`config.mk`:
```
export PLATFORM = asap7
export DESIGN_NAME = cdb_arbiter
export DESIGN_NICKNAME = d
export VERILOG_FILES = /design/src/rtl/cdb_arbiter.sv
export SDC_FILE = /design/constraint.sdc
export NUM_CORES = 1
export LEC_CHECK = 0
export ABC_AREA = 1
export BUFFER_PORTS_ARGS = -buffer_cell BUFx3_ASAP7_75t_R
export CORE_MARGIN = 0.5
export CORE_UTILIZATION = 40
export CORNER = WC
export CTS_BUF_LIST = BUFx8_ASAP7_75t_R
export DETAILED_ROUTE_END_ITERATION = 10
export GPL_TIMING_DRIVEN = 1
export SLEW_MARGIN = 25
export SYNTH_ARGS = -nofsm -noshare
export SYNTH_HDL_FRONTEND = slang
export SYNTH_SLANG_ARGS = --single-unit
```
`constraint.sdc`:
```
# times in ps, capacitances in fF
create_clock -name in_clk -period 2780 [get_ports in_clk]
set_input_delay 695 -clock in_clk [delete_from_list [all_inputs] [get_ports in_clk]]
set_output_delay 695 -clock in_clk [all_outputs]
set_load 0.5 [all_outputs]
```
`src/rtl/cdb_arbiter.sv`:
```
// cdb_arbiter: round-robin arbiter sharing one common data bus among NUM_FU functional units
// Ports: in_clk/in_rst (async active-high); in_fu_* per-FU result strobe and payload;
//   in_rob_is_mispred flushes all held results; out_fu_ready per-FU slot availability;
//   out_cdb_* registered broadcast with source FU id; out_busy when any slot holds a result.
`ifndef GPR_SIZE
`define GPR_SIZE 64
`endif
`ifndef ROB_IDX_SIZE
`define ROB_IDX_SIZE 5
`endif

module cdb_arbiter #(
  parameter int NUM_FU = 4
) (
  input  logic                                      in_clk,
  input  logic                                      in_rst,
  input  logic [NUM_FU-1:0]                         in_fu_done,
  input  logic [NUM_FU-1:0][`GPR_SIZE-1:0]          in_fu_value,
  input  logic [NUM_FU-1:0][`ROB_IDX_SIZE-1:0]      in_fu_rob_idx,
  input  logic [NUM_FU-1:0]                         in_fu_set_nzcv,
  input  logic [NUM_FU-1:0][3:0]                    in_fu_nzcv,
  input  logic                                      in_rob_is_mispred,
  output logic [NUM_FU-1:0]                         out_fu_ready,
  output logic                                      out_cdb_valid,
  output logic [`GPR_SIZE-1:0]                      out_cdb_value,
  output logic [`ROB_IDX_SIZE-1:0]                  out_cdb_rob_idx,
  output logic                                      out_cdb_set_nzcv,
  output logic [3:0]                                out_cdb_nzcv,
  output logic [$clog2(NUM_FU)-1:0]                 out_cdb_fu_id,
  output logic                                      out_busy
);
  localparam int IW = $clog2(NUM_FU);
  localparam int JW = IW + 1;
  logic [NUM_FU-1:0]                    r_valid;
  logic [NUM_FU-1:0][`GPR_SIZE-1:0]     r_value;
  logic [NUM_FU-1:0][`ROB_IDX_SIZE-1:0] r_rob_idx;
  logic [NUM_FU-1:0]                    r_set_nzcv;
  logic [NUM_FU-1:0][3:0]               r_nzcv;
  logic [IW-1:0]                        r_rr_ptr;
  logic [NUM_FU-1:0]                    w_grant;
  logic [NUM_FU-1:0]                    w_cap;
  logic                                 w_gnt_any;
  logic [IW-1:0]                        w_gnt_idx;
  logic [JW-1:0]                        w_j;
  // Search upward from the round-robin pointer, wrapping, for the first held result.
  always_comb begin
    w_gnt_any = 1'b0;
    w_gnt_idx = '0;
    w_j = '0;
    for (int k = 0; k < NUM_FU; k++) begin
      w_j = {1'b0, r_rr_ptr} + JW'(k);
      w_j = (w_j >= JW'(NUM_FU)) ? w_j - JW'(NUM_FU) : w_j;
      if (!w_gnt_any && r_valid[w_j[IW-1:0]]) begin
        w_gnt_any = 1'b1;
        w_gnt_idx = w_j[IW-1:0];
      end
    end
    w_grant = w_gnt_any ? (NUM_FU'(1) << w_gnt_idx) : '0;
  end
  // A slot being drained this edge can accept a new result on the same edge.
  assign out_fu_ready = ~r_valid | w_grant;
  assign w_cap = in_fu_done & out_fu_ready;
  assign out_busy = |r_valid;
  always_ff @(posedge in_clk or posedge in_rst) begin
    if (in_rst) begin
      r_valid <= '0;
      r_value <= '0;
      r_rob_idx <= '0;
      r_set_nzcv <= '0;
      r_nzcv <= '0;
      r_rr_ptr <= '0;
      out_cdb_valid <= 1'b0;
      out_cdb_value <= '0;
      out_cdb_rob_idx <= '0;
      out_cdb_set_nzcv <= 1'b0;
      out_cdb_nzcv <= '0;
      out_cdb_fu_id <= '0;
    end else if (in_rob_is_mispred) begin
      r_valid <= '0;
      out_cdb_valid <= 1'b0;
    end else begin
      r_valid <= (r_valid & ~w_grant) | w_cap;
      for (int i = 0; i < NUM_FU; i++) begin
        if (w_cap[i]) begin
          r_value[i] <= in_fu_value[i];
          r_rob_idx[i] <= in_fu_rob_idx[i];
          r_set_nzcv[i] <= in_fu_set_nzcv[i];
          r_nzcv[i] <= in_fu_nzcv[i];
        end
      end
      out_cdb_valid <= w_gnt_any;
      if (w_gnt_any) begin
        out_cdb_value <= r_value[w_gnt_idx];
        out_cdb_rob_idx <= r_rob_idx[w_gnt_idx];
        out_cdb_set_nzcv <= r_set_nzcv[w_gnt_idx];
        out_cdb_nzcv <= r_nzcv[w_gnt_idx];
        out_cdb_fu_id <= w_gnt_idx;
        r_rr_ptr <= (w_gnt_idx == IW'(NUM_FU - 1)) ? '0 : w_gnt_idx + 1'b1;
      end
    end
  end
endmodule

```
==> impl_results.md, run 1 <==
- Core Util, Final: 0.4836
- Global route hottest layer: M2
- Post-CTS Hold Fix Bufs: 0
- Yosys warns: 1
- Crit path max-delay family: simple AND/OR/NAND/NOR gates
- Worst skew pair latency: 126 ps
- First-pass GRT wire length: 12.84 mm
- Startpoint types: register
- Worst-Margin Slew: 250.3 ps
- Antenna Diode Count: 0
- GR Util M2: 0.2586
- Total track usage: 0.1141
- Wire length per cell: around 2.4 um
- FILL cells: 4414
- Static leakage: 3.492 uW
- RSZ-0062 raised after global routing: false
- Cts repair resizes: 0
- M3 GRT Util: 0.2422
- # nets final: 3545
- I/O pin cnt: between 300 and 400
- Worst path cell trace: INVx3 -> NAND2x1 -> NAND2x1 -> NAND2x1 -> OR3x1 -> NAND3x2 -> BUFx2 -> AOI21x1 -> INVx1 -> BUFx3
- RD Place Congestion: ~0.58
- Skew final: a little under 9 ps
- Clock slew at reported path FFs: 21 ps
- Peak supply drop: 0.9534 mV
- MaxCap Viol Count: 0
- Die area: 900.2 um^2
- Critical-path top delay cell: DFFASRHQNx1
- Setup TNS: 0 ps
- Final setup fails: 0
- Post-CTS setup buffer count: 0
- FF+latch count, synth: 379
- Via total after detailed routing: 24010
- Final-report max-slew violation count: 0
- Clk buf depth: 3
- Number of port buffers: 384
- Fmax achieved: roughly 0.6 GHz
- CP dominant cell by count: NAND2x1
- Req. time, crit path: 2085 ps
- Largest net degree at the start of global routing: 79
- Die X: 30.00 um
- CP bufs+invs: 4
- Slowest stage delay, CP: 176 ps
- Tcrit/Tclk final: 0.5908
- Area Overhead vs Synth: 20.18%
- PwrDens: 2084 nW/um^2
- Drt via density: 6.785
- Site Rows: 107
- Initial DRC Count: 385
- Initial Util: 0.4024
- Main synth FF type: DFFASRHQNx1
- TritonCTS clock tree: done
- Worst hold path type: reg -> reg
- Share of the synthesized area in the top cell type: 0.4270
- Minimum clock period: 1642 ps
- Share of layout cells above drive strength 1: 0.1648
- Vias in the first global route: 23030
- Hpwl dp: 5.911 mm
- Inserted Clock Buffers: 50
- Drt pass-1 iters: 4
- Final WL: 8.480 mm
- Count of different cell masters after synthesis: 27
- Main area contributors after synthesis: DFFASRHQNx1 43%, OAI21x1 11%, NAND2x1 11%
- Core footprint: between 800 and 900 um^2
- Crit end category: primary output
- Synth Cell Area: ~340 um^2
- Max H-tree Level: 2
- Post-synthesis sequential area ratio: 0.4270
- M4 usage: 0.02774
- Hold Vio Cnt, Final: 0
- Clk sink count: 379
- Tot Pwr: 842.6 uW
- Root Driver: BUFx8
- Count leader, synth: INVx1
- Top cells by instance count after synthesis: 518 x INVx1, 406 x NAND2x1, 379 x DFFASRHQNx1
- Remaining Overflow, GRT: 0
- Worst relative slew slack: 0.2177
- Critical Path Fanout Max: 19
- CP Class: reg -> out
- Outcome: finished, final reports clean
- Syn Inst Count: approximately 2500
- Drt drc: 0
- Antenna viol nets, final: 0
- Worst EP arrival: 947 ps
- Post-synth ARST share: 1.000
- Cell taking the most area after synthesis: DFFASRHQNx1
- Avg Cell Area, Syn: 0.1330 um^2
- Die Y: 30.00 um
cell type report:
type / count / area [um^2] / share of cell area
timing repair buffer: 459 / 46.58 / 0.1152
multi-input combinational: 1453 / 155.7 / 0.3849
clock inverter: 23 / 1.196 / 0.002956
inverter: 520 / 22.92 / 0.05668
sequential: 379 / 143.7 / 0.3553
clock buffer: 57 / 9.973 / 0.02466
tie: 379 / 16.58 / 0.04099
tap: 268 / 7.815 / 0.01933
final timing paths:
path / depth (start not counted) / slack, ps / endpoint / from
max: 10 / 1138 / out_fu_ready[2] / r_rr_ptr[0]
min reg2reg: 3 / 97 / r_value[185] / r_value[185]
min: 3 / 97 / r_value[185] / r_value[185]
min in group asynchronous: 2 / 574 / out_cdb_value[56] / in_rst
max reg2reg: 15 / 1584 / r_value[71] / r_rr_ptr[0]
max in group asynchronous: 6 / 1815 / r_value[14] / in_rst
state kept, by name (all words and copies together), names as in the netlist:
signal	cells
r_rr_ptr	2
out_cdb_set_nzcv	1
out_cdb_fu_id	2
r_set_nzcv	4
r_value	256
r_rob_idx	20
out_cdb_rob_idx	5
r_nzcv	16
out_cdb_valid	1
out_cdb_nzcv	4
out_cdb_value	64
r_valid	4
layout by cell type, fill, tap and decap left out, drive strengths merged:
| cell | synthesis | final |
|---|---|---|
| TIEHI | 1 | 379 |
| DFFASRHQN | 379 | 379 |
| OAI21 | 306 | 306 |
| AND2 | 1 | 1 |
| AOI21 | 234 | 234 |
| OR2 | 1 | 1 |
| AOI22 | 2 | 2 |
| INV | 520 | 543 |
| NAND3 | 150 | 150 |
| XOR2 | 1 | 1 |
| NAND2 | 407 | 407 |
| XNOR2 | 1 | 1 |
| AO21 | 150 | 150 |
| NOR2 | 178 | 178 |
| OR3 | 1 | 1 |
| OA21 | 3 | 3 |
| BUF | 176 | 516 |
| NOR3 | 18 | 18 |
worst min-delay path, stage by stage (launching register included):
cell,delay (ps)
DFFASRHQNx1,77
INVx1,19
OAI21x1,13
OAI21x1,10
through the flow:
step	cell area [um^2]	hold slack, ps	worst slack, ps	cells
2_1_floorplan	353.0	94.73	229.7	2907
3_3_place_gp	384.8	96.62	1296	3427
3_5_place_dp	386.6	97.39	1277	3436
4_1_cts	397.8	97.64	1136	3516
5_1_grt	404.4	100.1	1100	3538
6_report	404.4	96.77	1138	3538
routing by layer:
layer  vias to the layer above  routed length [um]
M7                           -                   3
M6                           2                   0
M5                           4                 319
M4                         354                 773
M3                        1373                4323
M2                       13450                3060
M1                        8828                   -
power breakdown:
part | switching (uW) | total (uW) | internal (uW)
Sequential | 25.3 | 234 | 208
Clock | 46.2 | 102 | 55.5
Combinational | 325 | 506 | 179
cell families after synthesis:
group | count (synthesis) | synth area share
and+or+nand+nor | 756 | 0.2337
buffers and inverters | 696 | 0.1103
AOI/OAI and AO/OA | 695 | 0.2280
DFF | 379 | 0.4270
xor gates and xnor gates | 2 | 0.0009533
other | 1 | 0.0001300
(Power assumes the default switching activity.)
==> run 2: changes to the inputs <==
--- a/config.mk
+++ b/config.mk
@@ -5,7 +5,7 @@
 export SDC_FILE = /design/constraint.sdc
 export NUM_CORES = 1
 export LEC_CHECK = 0
-export ABC_AREA = 1
+export ABC_AREA = 0
 export BUFFER_PORTS_ARGS = -buffer_cell BUFx3_ASAP7_75t_R
 export CORE_MARGIN = 0.5
 export CORE_UTILIZATION = 40
==> constraint.sdc (replaced) <==
# times in ps, capacitances in fF
create_clock -name in_clk -period 1670 [get_ports in_clk]
set_input_delay 417.5 -clock in_clk [delete_from_list [all_inputs] [get_ports in_clk]]
set_output_delay 417.5 -clock in_clk [all_outputs]
set_load 0.5 [all_outputs]
==> run 2 against run 1 <==
  * Clock power up 74%
  * Cell area down 12%
  * Combinational power down 60%
  * Critical path type unchanged
  * Largest cell class is now flip-flops and latches
  * Largest power group is now registers
==> impl_results.md, run 2 <==
- Clk sink count: 379 (unchanged)
- Cts repair resizes: 0 (unchanged)
- Core footprint: 718.8 um^2 (-14%)
- M3 routed WL: 3.963 mm (-8.3%)
- Tot Pwr: 667.0 uW (-21%)
- Minimum clock period: 990.2 ps
- Worst hold path type: reg -> reg
- Outcome: finished, final reports clean
- M2 wire length: 3.036 mm (-0.78%)
- Wire length per cell: 2.969 um (+24%)
- Initial DRC Count: 547 (+42%)
- TritonCTS clock tree: done
- Skew final: 10.03 ps (+1.111 ps)
- # nets final: 2762 (-22%)
- Die Y: 27.94 um (-6.9%)
- Drt pass-1 iters: 4 (unchanged)
- Die X: 27.94 um (-6.9%)
- Drt via density: 7.791 (+15%)
- Tcrit/Tclk final: 0.5930
- FILL cells: 3621 (-18%)
- Clk buf depth: 3 (unchanged)
- PwrDens: 1880 nW/um^2 (-9.8%)
- Cell taking the most area after synthesis: DFFASRHQNx1
- Commonest cells after routing, fill and taps aside: 392 x BUFx3, 379 x DFFASRHQNx1, 379 x TIEHIx1, 257 x INVx1, 171 x OA21x2
- Main synth FF type: DFFASRHQNx1
- Worst-Margin Slew: 230.3 ps (-20.00 ps)
- Clock slew at reported path FFs: 21 ps (about the same)
- Antenna viol nets, final: 0 (unchanged)
- Final WL: 8.151 mm (-3.9%)
- Critical Path Fanout Max: 21 (+2)
- Largest registers: r_value: 256 flops, out_cdb_value: 64 flops, r_rob_idx: 20 flops
- Final-report max-slew violation count: 0 (unchanged)
- Worst EP arrival: 573 ps (-375 ps)
- Dpl ws: 707.1 ps (-570.1 ps)
- Area Overhead vs Synth: 22.18%
- RSZ-0062 raised after global routing: false
- Site Rows: 99 (-7.5%)
- Hpwl dp: 5.393 mm (-8.8%)
- Syn Inst Count: 1762 (-30%)
- RD Place Congestion: 0.5698 (-2.3%)
- Max H-tree Level: 2 (unchanged)
- I/O pin cnt: 385 (unchanged)
- Crit end category: primary output
- Worst relative slew slack: 0.2802 (+0.06251)
- Number of port buffers: 384 (unchanged)
- Share of the synthesized area in the top cell type: 0.4947 (+0.06774)
- Largest net degree at the start of global routing: 86 (+8.9%)
- Hold Vio Cnt, Final: 0 (unchanged)
- Via total after detailed routing: 21390 (-11%)
- CP Class: reg -> out
- Worst skew pair latency: 128 ps (+2 ps)
- Max reg flops: 256 (unchanged)
- Worst setup margin: 679.8 ps (-457.9 ps)
- Register bank with the most flops: r_value
- DR WL M4: 872 um (+13%)
- Total track usage: 0.1227 (+0.008651)
- MaxCap Viol Count: 0 (unchanged)
- Post-CTS setup buffer count: 0 (unchanged)
- Peak supply drop: 0.6596 mV (-31%)
- Drt drc: 0 (unchanged)
- Post-synthesis sequential area ratio: 0.4947 (+0.06774)
- Top cells by instance count after synthesis: 379 x DFFASRHQNx1, 236 x INVx1, 171 x OA21x2
- Startpoint types: register
- Count leader, synth: DFFASRHQNx1
- Count of different cell masters after synthesis: 31 (+15%)
- Req. time, crit path: 1253 ps (-833 ps)
- FF+latch count, synth: 379 (unchanged)
- Inserted Clock Buffers: 50 (unchanged)
- Fmax achieved: 1.010 GHz
- FF/Latch Area: 143.7 um^2 (unchanged)
- Yosys warns: 1 (unchanged)
- Remaining Overflow, GRT: 0 (unchanged)
- Core Util, Final: 0.4936 (+0.009981)
- Die area: 780.9 um^2 (-13%)
- Area of the multi-input gates: 120.0 um^2 (-23%)
- Setup TNS: 0 ps (unchanged)
- Main area contributors after synthesis: DFFASRHQNx1 49%, AOI21x1 6.2%, OA21x2 6.0%
- Synth Cell Area: 290.4 um^2 (-14%)
- Most common cell after layout, fill and taps aside: BUFx3
- Post-CTS Hold Fix Bufs: 0 (unchanged)
- Initial Util: 0.4040 (+0.001607)
- Root Driver: BUFx8
- Static leakage: 3.250 uW (-6.9%)
- Antenna Diode Count: 0 (unchanged)
- First-pass GRT wire length: 11.94 mm (-7.0%)
- Share of layout cells above drive strength 1: 0.3720 (+0.2072)
- Avg Cell Area, Syn: 0.1648 um^2 (+24%)
- Post-synth ARST share: 1.000 (unchanged)
- Final setup fails: 0 (unchanged)
- Final Hold Slack: 82.18 ps (-14.60 ps)
- Vias in the first global route: 19330 (-16%)
run 2: cell count changes in the layout (fill, tap and decap cells not counted), moves of 76 or more:
cell	delta
INVx1	-273
AOI21x1	-80
NOR2x1	-176
NAND3x1	-149
OA21x2	+168
NAND2x1	-324
OA211x2	+76
AND2x2	+78
OAI21x1	-302
run 2: worst max-delay path, stage by stage (launching register included):
cell,delay (ps)
DFFASRHQNx1,165
INVx2,53
AO221x2,137
NAND2x1,46
BUFx3,40
run 2: report_power, final:
group          switching (uW)  internal [uW]  leakage (uW)
logic                    95.3            102          2.02
clock network            79.4           97.8         0.214
registers                35.1            254          1.02
run 2: logic make-up after synthesis:
group / share of synthesized area
AO/OA/AOI/OAI: 0.3611
buffers and inverters: 0.09213
flip-flops: 0.4947
other: 0.0001506
AND/OR/NAND/NOR: 0.05186
run 2: worst paths after layout:
check / endpoint / depth (start not counted) / slack, ps / startpoint
hold / removal: r_value[239] / 1 / 82 / r_value[239]
hold reg to reg: r_value[239] / 1 / 82 / r_value[239]
max in group asynchronous: out_cdb_value[30] / 7 / 936 / in_rst
setup / recovery: out_fu_ready[1] / 4 / 680 / r_rr_ptr[1]
min in group asynchronous: r_value[3] / 2 / 302 / in_rst
setup reg to reg: out_cdb_nzcv[0] / 8 / 888 / r_valid[3]
run 2: routing by layer:
metal / up-vias / global-route usage
M7: - / 0
M6: 2 / 0
M5: 2 / 0.02824
M4: 316 / 0.03012
M3: 1604 / 0.2466
M2: 12230 / 0.2982
M1: 7232 / -
run 2: cell type report:
class / instances / share of cell area
clock inverter: 30 / 0.004356
sequential: 379 / 0.4049
inverter: 239 / 0.02992
multi-input combinational: 965 / 0.3383
clock buffer: 60 / 0.02959
tie: 379 / 0.04672
timing repair buffer: 445 / 0.1258
tap: 248 / 0.02038
run 2: stage by stage:
stage	std cells	instance area, um^2
2_1_floorplan	2140	307.0
3_3_place_gp	2624	334.9
3_5_place_dp	2637	338.4
4_1_cts	2727	350.4
5_1_grt	2745	354.8
6_report	2745	354.8
==> run 3: changes to the inputs <==
--- a/config.mk
+++ b/config.mk
@@ -5,7 +5,7 @@
 export SDC_FILE = /design/constraint.sdc
 export NUM_CORES = 1
 export LEC_CHECK = 0
-export ABC_AREA = 0
+export ABC_AREA = 1
 export BUFFER_PORTS_ARGS = -buffer_cell BUFx3_ASAP7_75t_R
 export CORE_MARGIN = 0.5
 export CORE_UTILIZATION = 40
==> constraint.sdc (replaced) <==
# times in ps, capacitances in fF
create_clock -name in_clk -period 910 [get_ports in_clk]
set_input_delay 227.5 -clock in_clk [delete_from_list [all_inputs] [get_ports in_clk]]
set_output_delay 227.5 -clock in_clk [all_outputs]
set_load 0.5 [all_outputs]
==> run 3 against run 2 <==
  * Sequential share of layout area shrank 5.0 points
  * Global-route usage shrank 0.68 points
  * Total power rose to 3.9 times the previous value
  * Non-clock buffer count grew 18
  * Hold slack gained 14 ps
  * Sequential power grew 150%
  * Combinational power rose to 7.8 times the previous value
==> impl_results.md, run 3 (synthesis gave the netlist of run 1 again) <==
- Initial Util: 0.4024 (-0.001607)
- Post-CTS Hold Fix Bufs: 0 (unchanged)
- Drt drc: 0 (unchanged)
- Critical-path top delay cell: DFFASRHQNx1
- Hpwl dp: 6.062 mm (+12%)
- Worst relative slew slack: 0.2908 (+0.01056)
- Antenna Diode Count: 0 (unchanged)
- Tcrit/Tclk final: 0.9593
- Largest net degree at the start of global routing: 68 (-21%)
- Peak supply drop: 3.238 mV (+390%)
- Share of power burned in combinational logic: 0.600 (+0.301)
- Clk sink count: 379 (unchanged)
- Worst skew pair latency: 126 ps (about the same)
- Int Pwr: 1375 uW (+200%)
- Max reg flops: 256 (unchanged)
- Outcome: finished, final reports clean
- RD Place Congestion: 0.5586 (-2.0%)
- Minimum clock period: 872.9 ps
- Inserted Clock Buffers: 51 (+2.0%)
- M2 wire length: 3.229 mm (+6.4%)
- Worst hold path type: reg -> reg
- Clock Power Share: 0.126 (-0.140)
- Crit end category: primary output
- Antenna viol nets, final: 0 (unchanged)
- Worst-Margin Slew: 226.9 ps (-3.381 ps)
- Root Driver: BUFx8
- CP dominant cell by count: INVx1
- Commonest cells after routing, fill and taps aside: 530 x INVx1, 404 x NAND2x1, 400 x BUFx3, 379 x DFFASRHQNx1, 379 x TIEHIx1
- Total track usage: 0.1160 (-0.006769)
- Switching Fraction: 0.4698 (+0.1553)
- Final-report max-slew violation count: 0 (unchanged)
- Crit path max-delay family: buffers and inverters
- DR WL M4: 760 um (-13%)
- Clock slew at reported path FFs: 21 ps (about the same)
- TritonCTS clock tree: done
- M3 routed WL: 4.364 mm (+10%)
- Drt via density: 6.771 (-13%)
- First-pass GRT wire length: 12.99 mm (+8.7%)
- CP Class: reg -> out
- Register bank with the most flops: r_value
- Die area: 900.2 um^2 (+15%)
- CP bufs+invs: 5 (+3)
- Critical Path Fanout Max: 12 (-43%)
- Sequential power share: 0.274 (-0.161)
- Drt pass-1 iters: 3 (-1)
- Fin cells: 3548 (+29%)
- Via total after detailed routing: 24020 (+12%)
- Largest registers: r_value: 256 flops, out_cdb_value: 64 flops, r_rob_idx: 20 flops
- Setup TNS: 0 ps (unchanged)
- Hold Vio Cnt, Final: 0 (unchanged)
- Vias in the first global route: 22810 (+18%)
- Die Y: 30.00 um (+7.4%)
- Most common cell after layout, fill and taps aside: INVx1
- P_sw: 1221 uW (+480%)
- Fmax achieved: 1.146 GHz
- Slowest stage delay, CP: 104 ps (-61 ps)
- Req. time, crit path: 683 ps (-570 ps)
- Site Rows: 107 (+8.1%)
- Worst EP arrival: 645 ps (+73 ps)
- MaxCap Viol Count: 0 (unchanged)
- Core footprint: 836.2 um^2 (+16%)
- # nets final: 3550 (+29%)
- Worst path cell trace: BUFx3 -> NAND2x2 -> INVx1 -> OAI21x1 -> NAND2x1 -> NAND2x1 -> INVx1 -> OAI21x1 -> AOI21x1 -> INVx1 -> BUFx3
- I/O pin cnt: 385 (unchanged)
- Die X: 30.00 um (+7.4%)
- Final setup fails: 0 (unchanged)
- Share of layout cells above drive strength 1: 0.1680 (-0.2041)
- Area Overhead vs Synth: 20.40%
- Remaining Overflow, GRT: 0 (unchanged)
- Wire length per cell: 2.435 um (-18%)
- Startpoint types: register
- Skew final: 10.01 ps (-0.02430 ps)
- Clk buf depth: 3 (unchanged)
- RSZ-0062 raised after global routing: false
- Max H-tree Level: 2 (unchanged)
- Cell Count Post-Placement: 3442 (+31%)
- Static leakage: 3.511 uW (+8.0%)
- Initial DRC Count: 345 (-37%)
- Number of port buffers: 384 (unchanged)
- PwrDens: 6417 nW/um^2 (+240%)
- Final WL: 8.638 mm (+6.0%)
[run 3: layout make-up]
type,instances,area [um^2]
inverters,520,23.02
flip-flops and latches,379,143.7
fillers,4368,431.1
clock inverters,24,1.254
clock buffers,62,10.85
multi-input cells,1453,155.8
repair buffers,463,46.16
well taps,268,7.815
tie cells,379,16.58
[run 3: worst register-to-register path, stage delays in order, from the launching register on]
cell and delay (ps):
DFFASRHQNx1 97, BUFx3 67, NAND2x1 39, NAND2x1 39, NAND2x1 26, NAND2x1 38, AOI21x1 39, NAND3x2 49
BUFx2 85, BUFx3 111, NAND2x1 30, BUFx2 81, NOR2x1 36, NOR2x1 27, AOI21x1 21
[run 3: what timing repair did]
action	CTS	global route
pin swaps	1	0
setup buffers	2	0
gates resized for setup	2	1
setup endpoints to repair	4	1
cloned	0	0
[run 3: worst paths after layout]
kind / from / slack, ps / cells after the start / end
setup / recovery: r_rr_ptr[0] / 37 / 11 / out_fu_ready[2]
hold / removal: r_value[247] / 96 / 3 / r_value[247]
setup reg to reg: r_rr_ptr[0] / 85 / 14 / out_cdb_value[42]
hold reg to reg: r_value[247] / 96 / 3 / r_value[247]
max in group asynchronous: in_rst / 566 / 3 / r_value[52]
min in group asynchronous: in_rst / 123 / 2 / out_cdb_value[39]
[run 3: stage by stage]
stage | worst slack, ps | instance area [um^2] | utilization | hold slack (ps) | power (uW)
6_report | 37.07 | 405.1 | 0.4845 | 96.19 | 2600
5_1_grt | 0.6429 | 405.1 | 0.4845 | 99.28 | 2713
4_1_cts | 19.15 | 399.8 | 0.4782 | 97.29 | 2564
3_5_place_dp | 82.32 | 387.5 | 0.4634 | 97.22 | 2234
3_3_place_gp | 104.0 | 385.9 | 0.4615 | 96.83 | 2199
2_1_floorplan | 81.36 | 353.0 | - | 94.73 | 1947
[run 3: metal layers]
metal,share of wire,GRT usage,vias to the layer above
M1,-,-,8843
M2,0.37,0.2732,13420
M3,0.51,0.2446,1441
M4,0.088,0.02358,325
M5,0.033,0.02379,0
M6,0,0,0
M7,0,0,-
[run 3: power by group through the flow]
stage | Sequential, uW | Clock, uW | Combinational (uW)
final | 713 | 328 | 1560
after global routing | 722 | 346 | 1640
after CTS | 713 | 332 | 1520
after detailed placement | 721 | 0 | 1510
after global placement | 720 | 0 | 1480
after floorplan | 711 | 0 | 1240
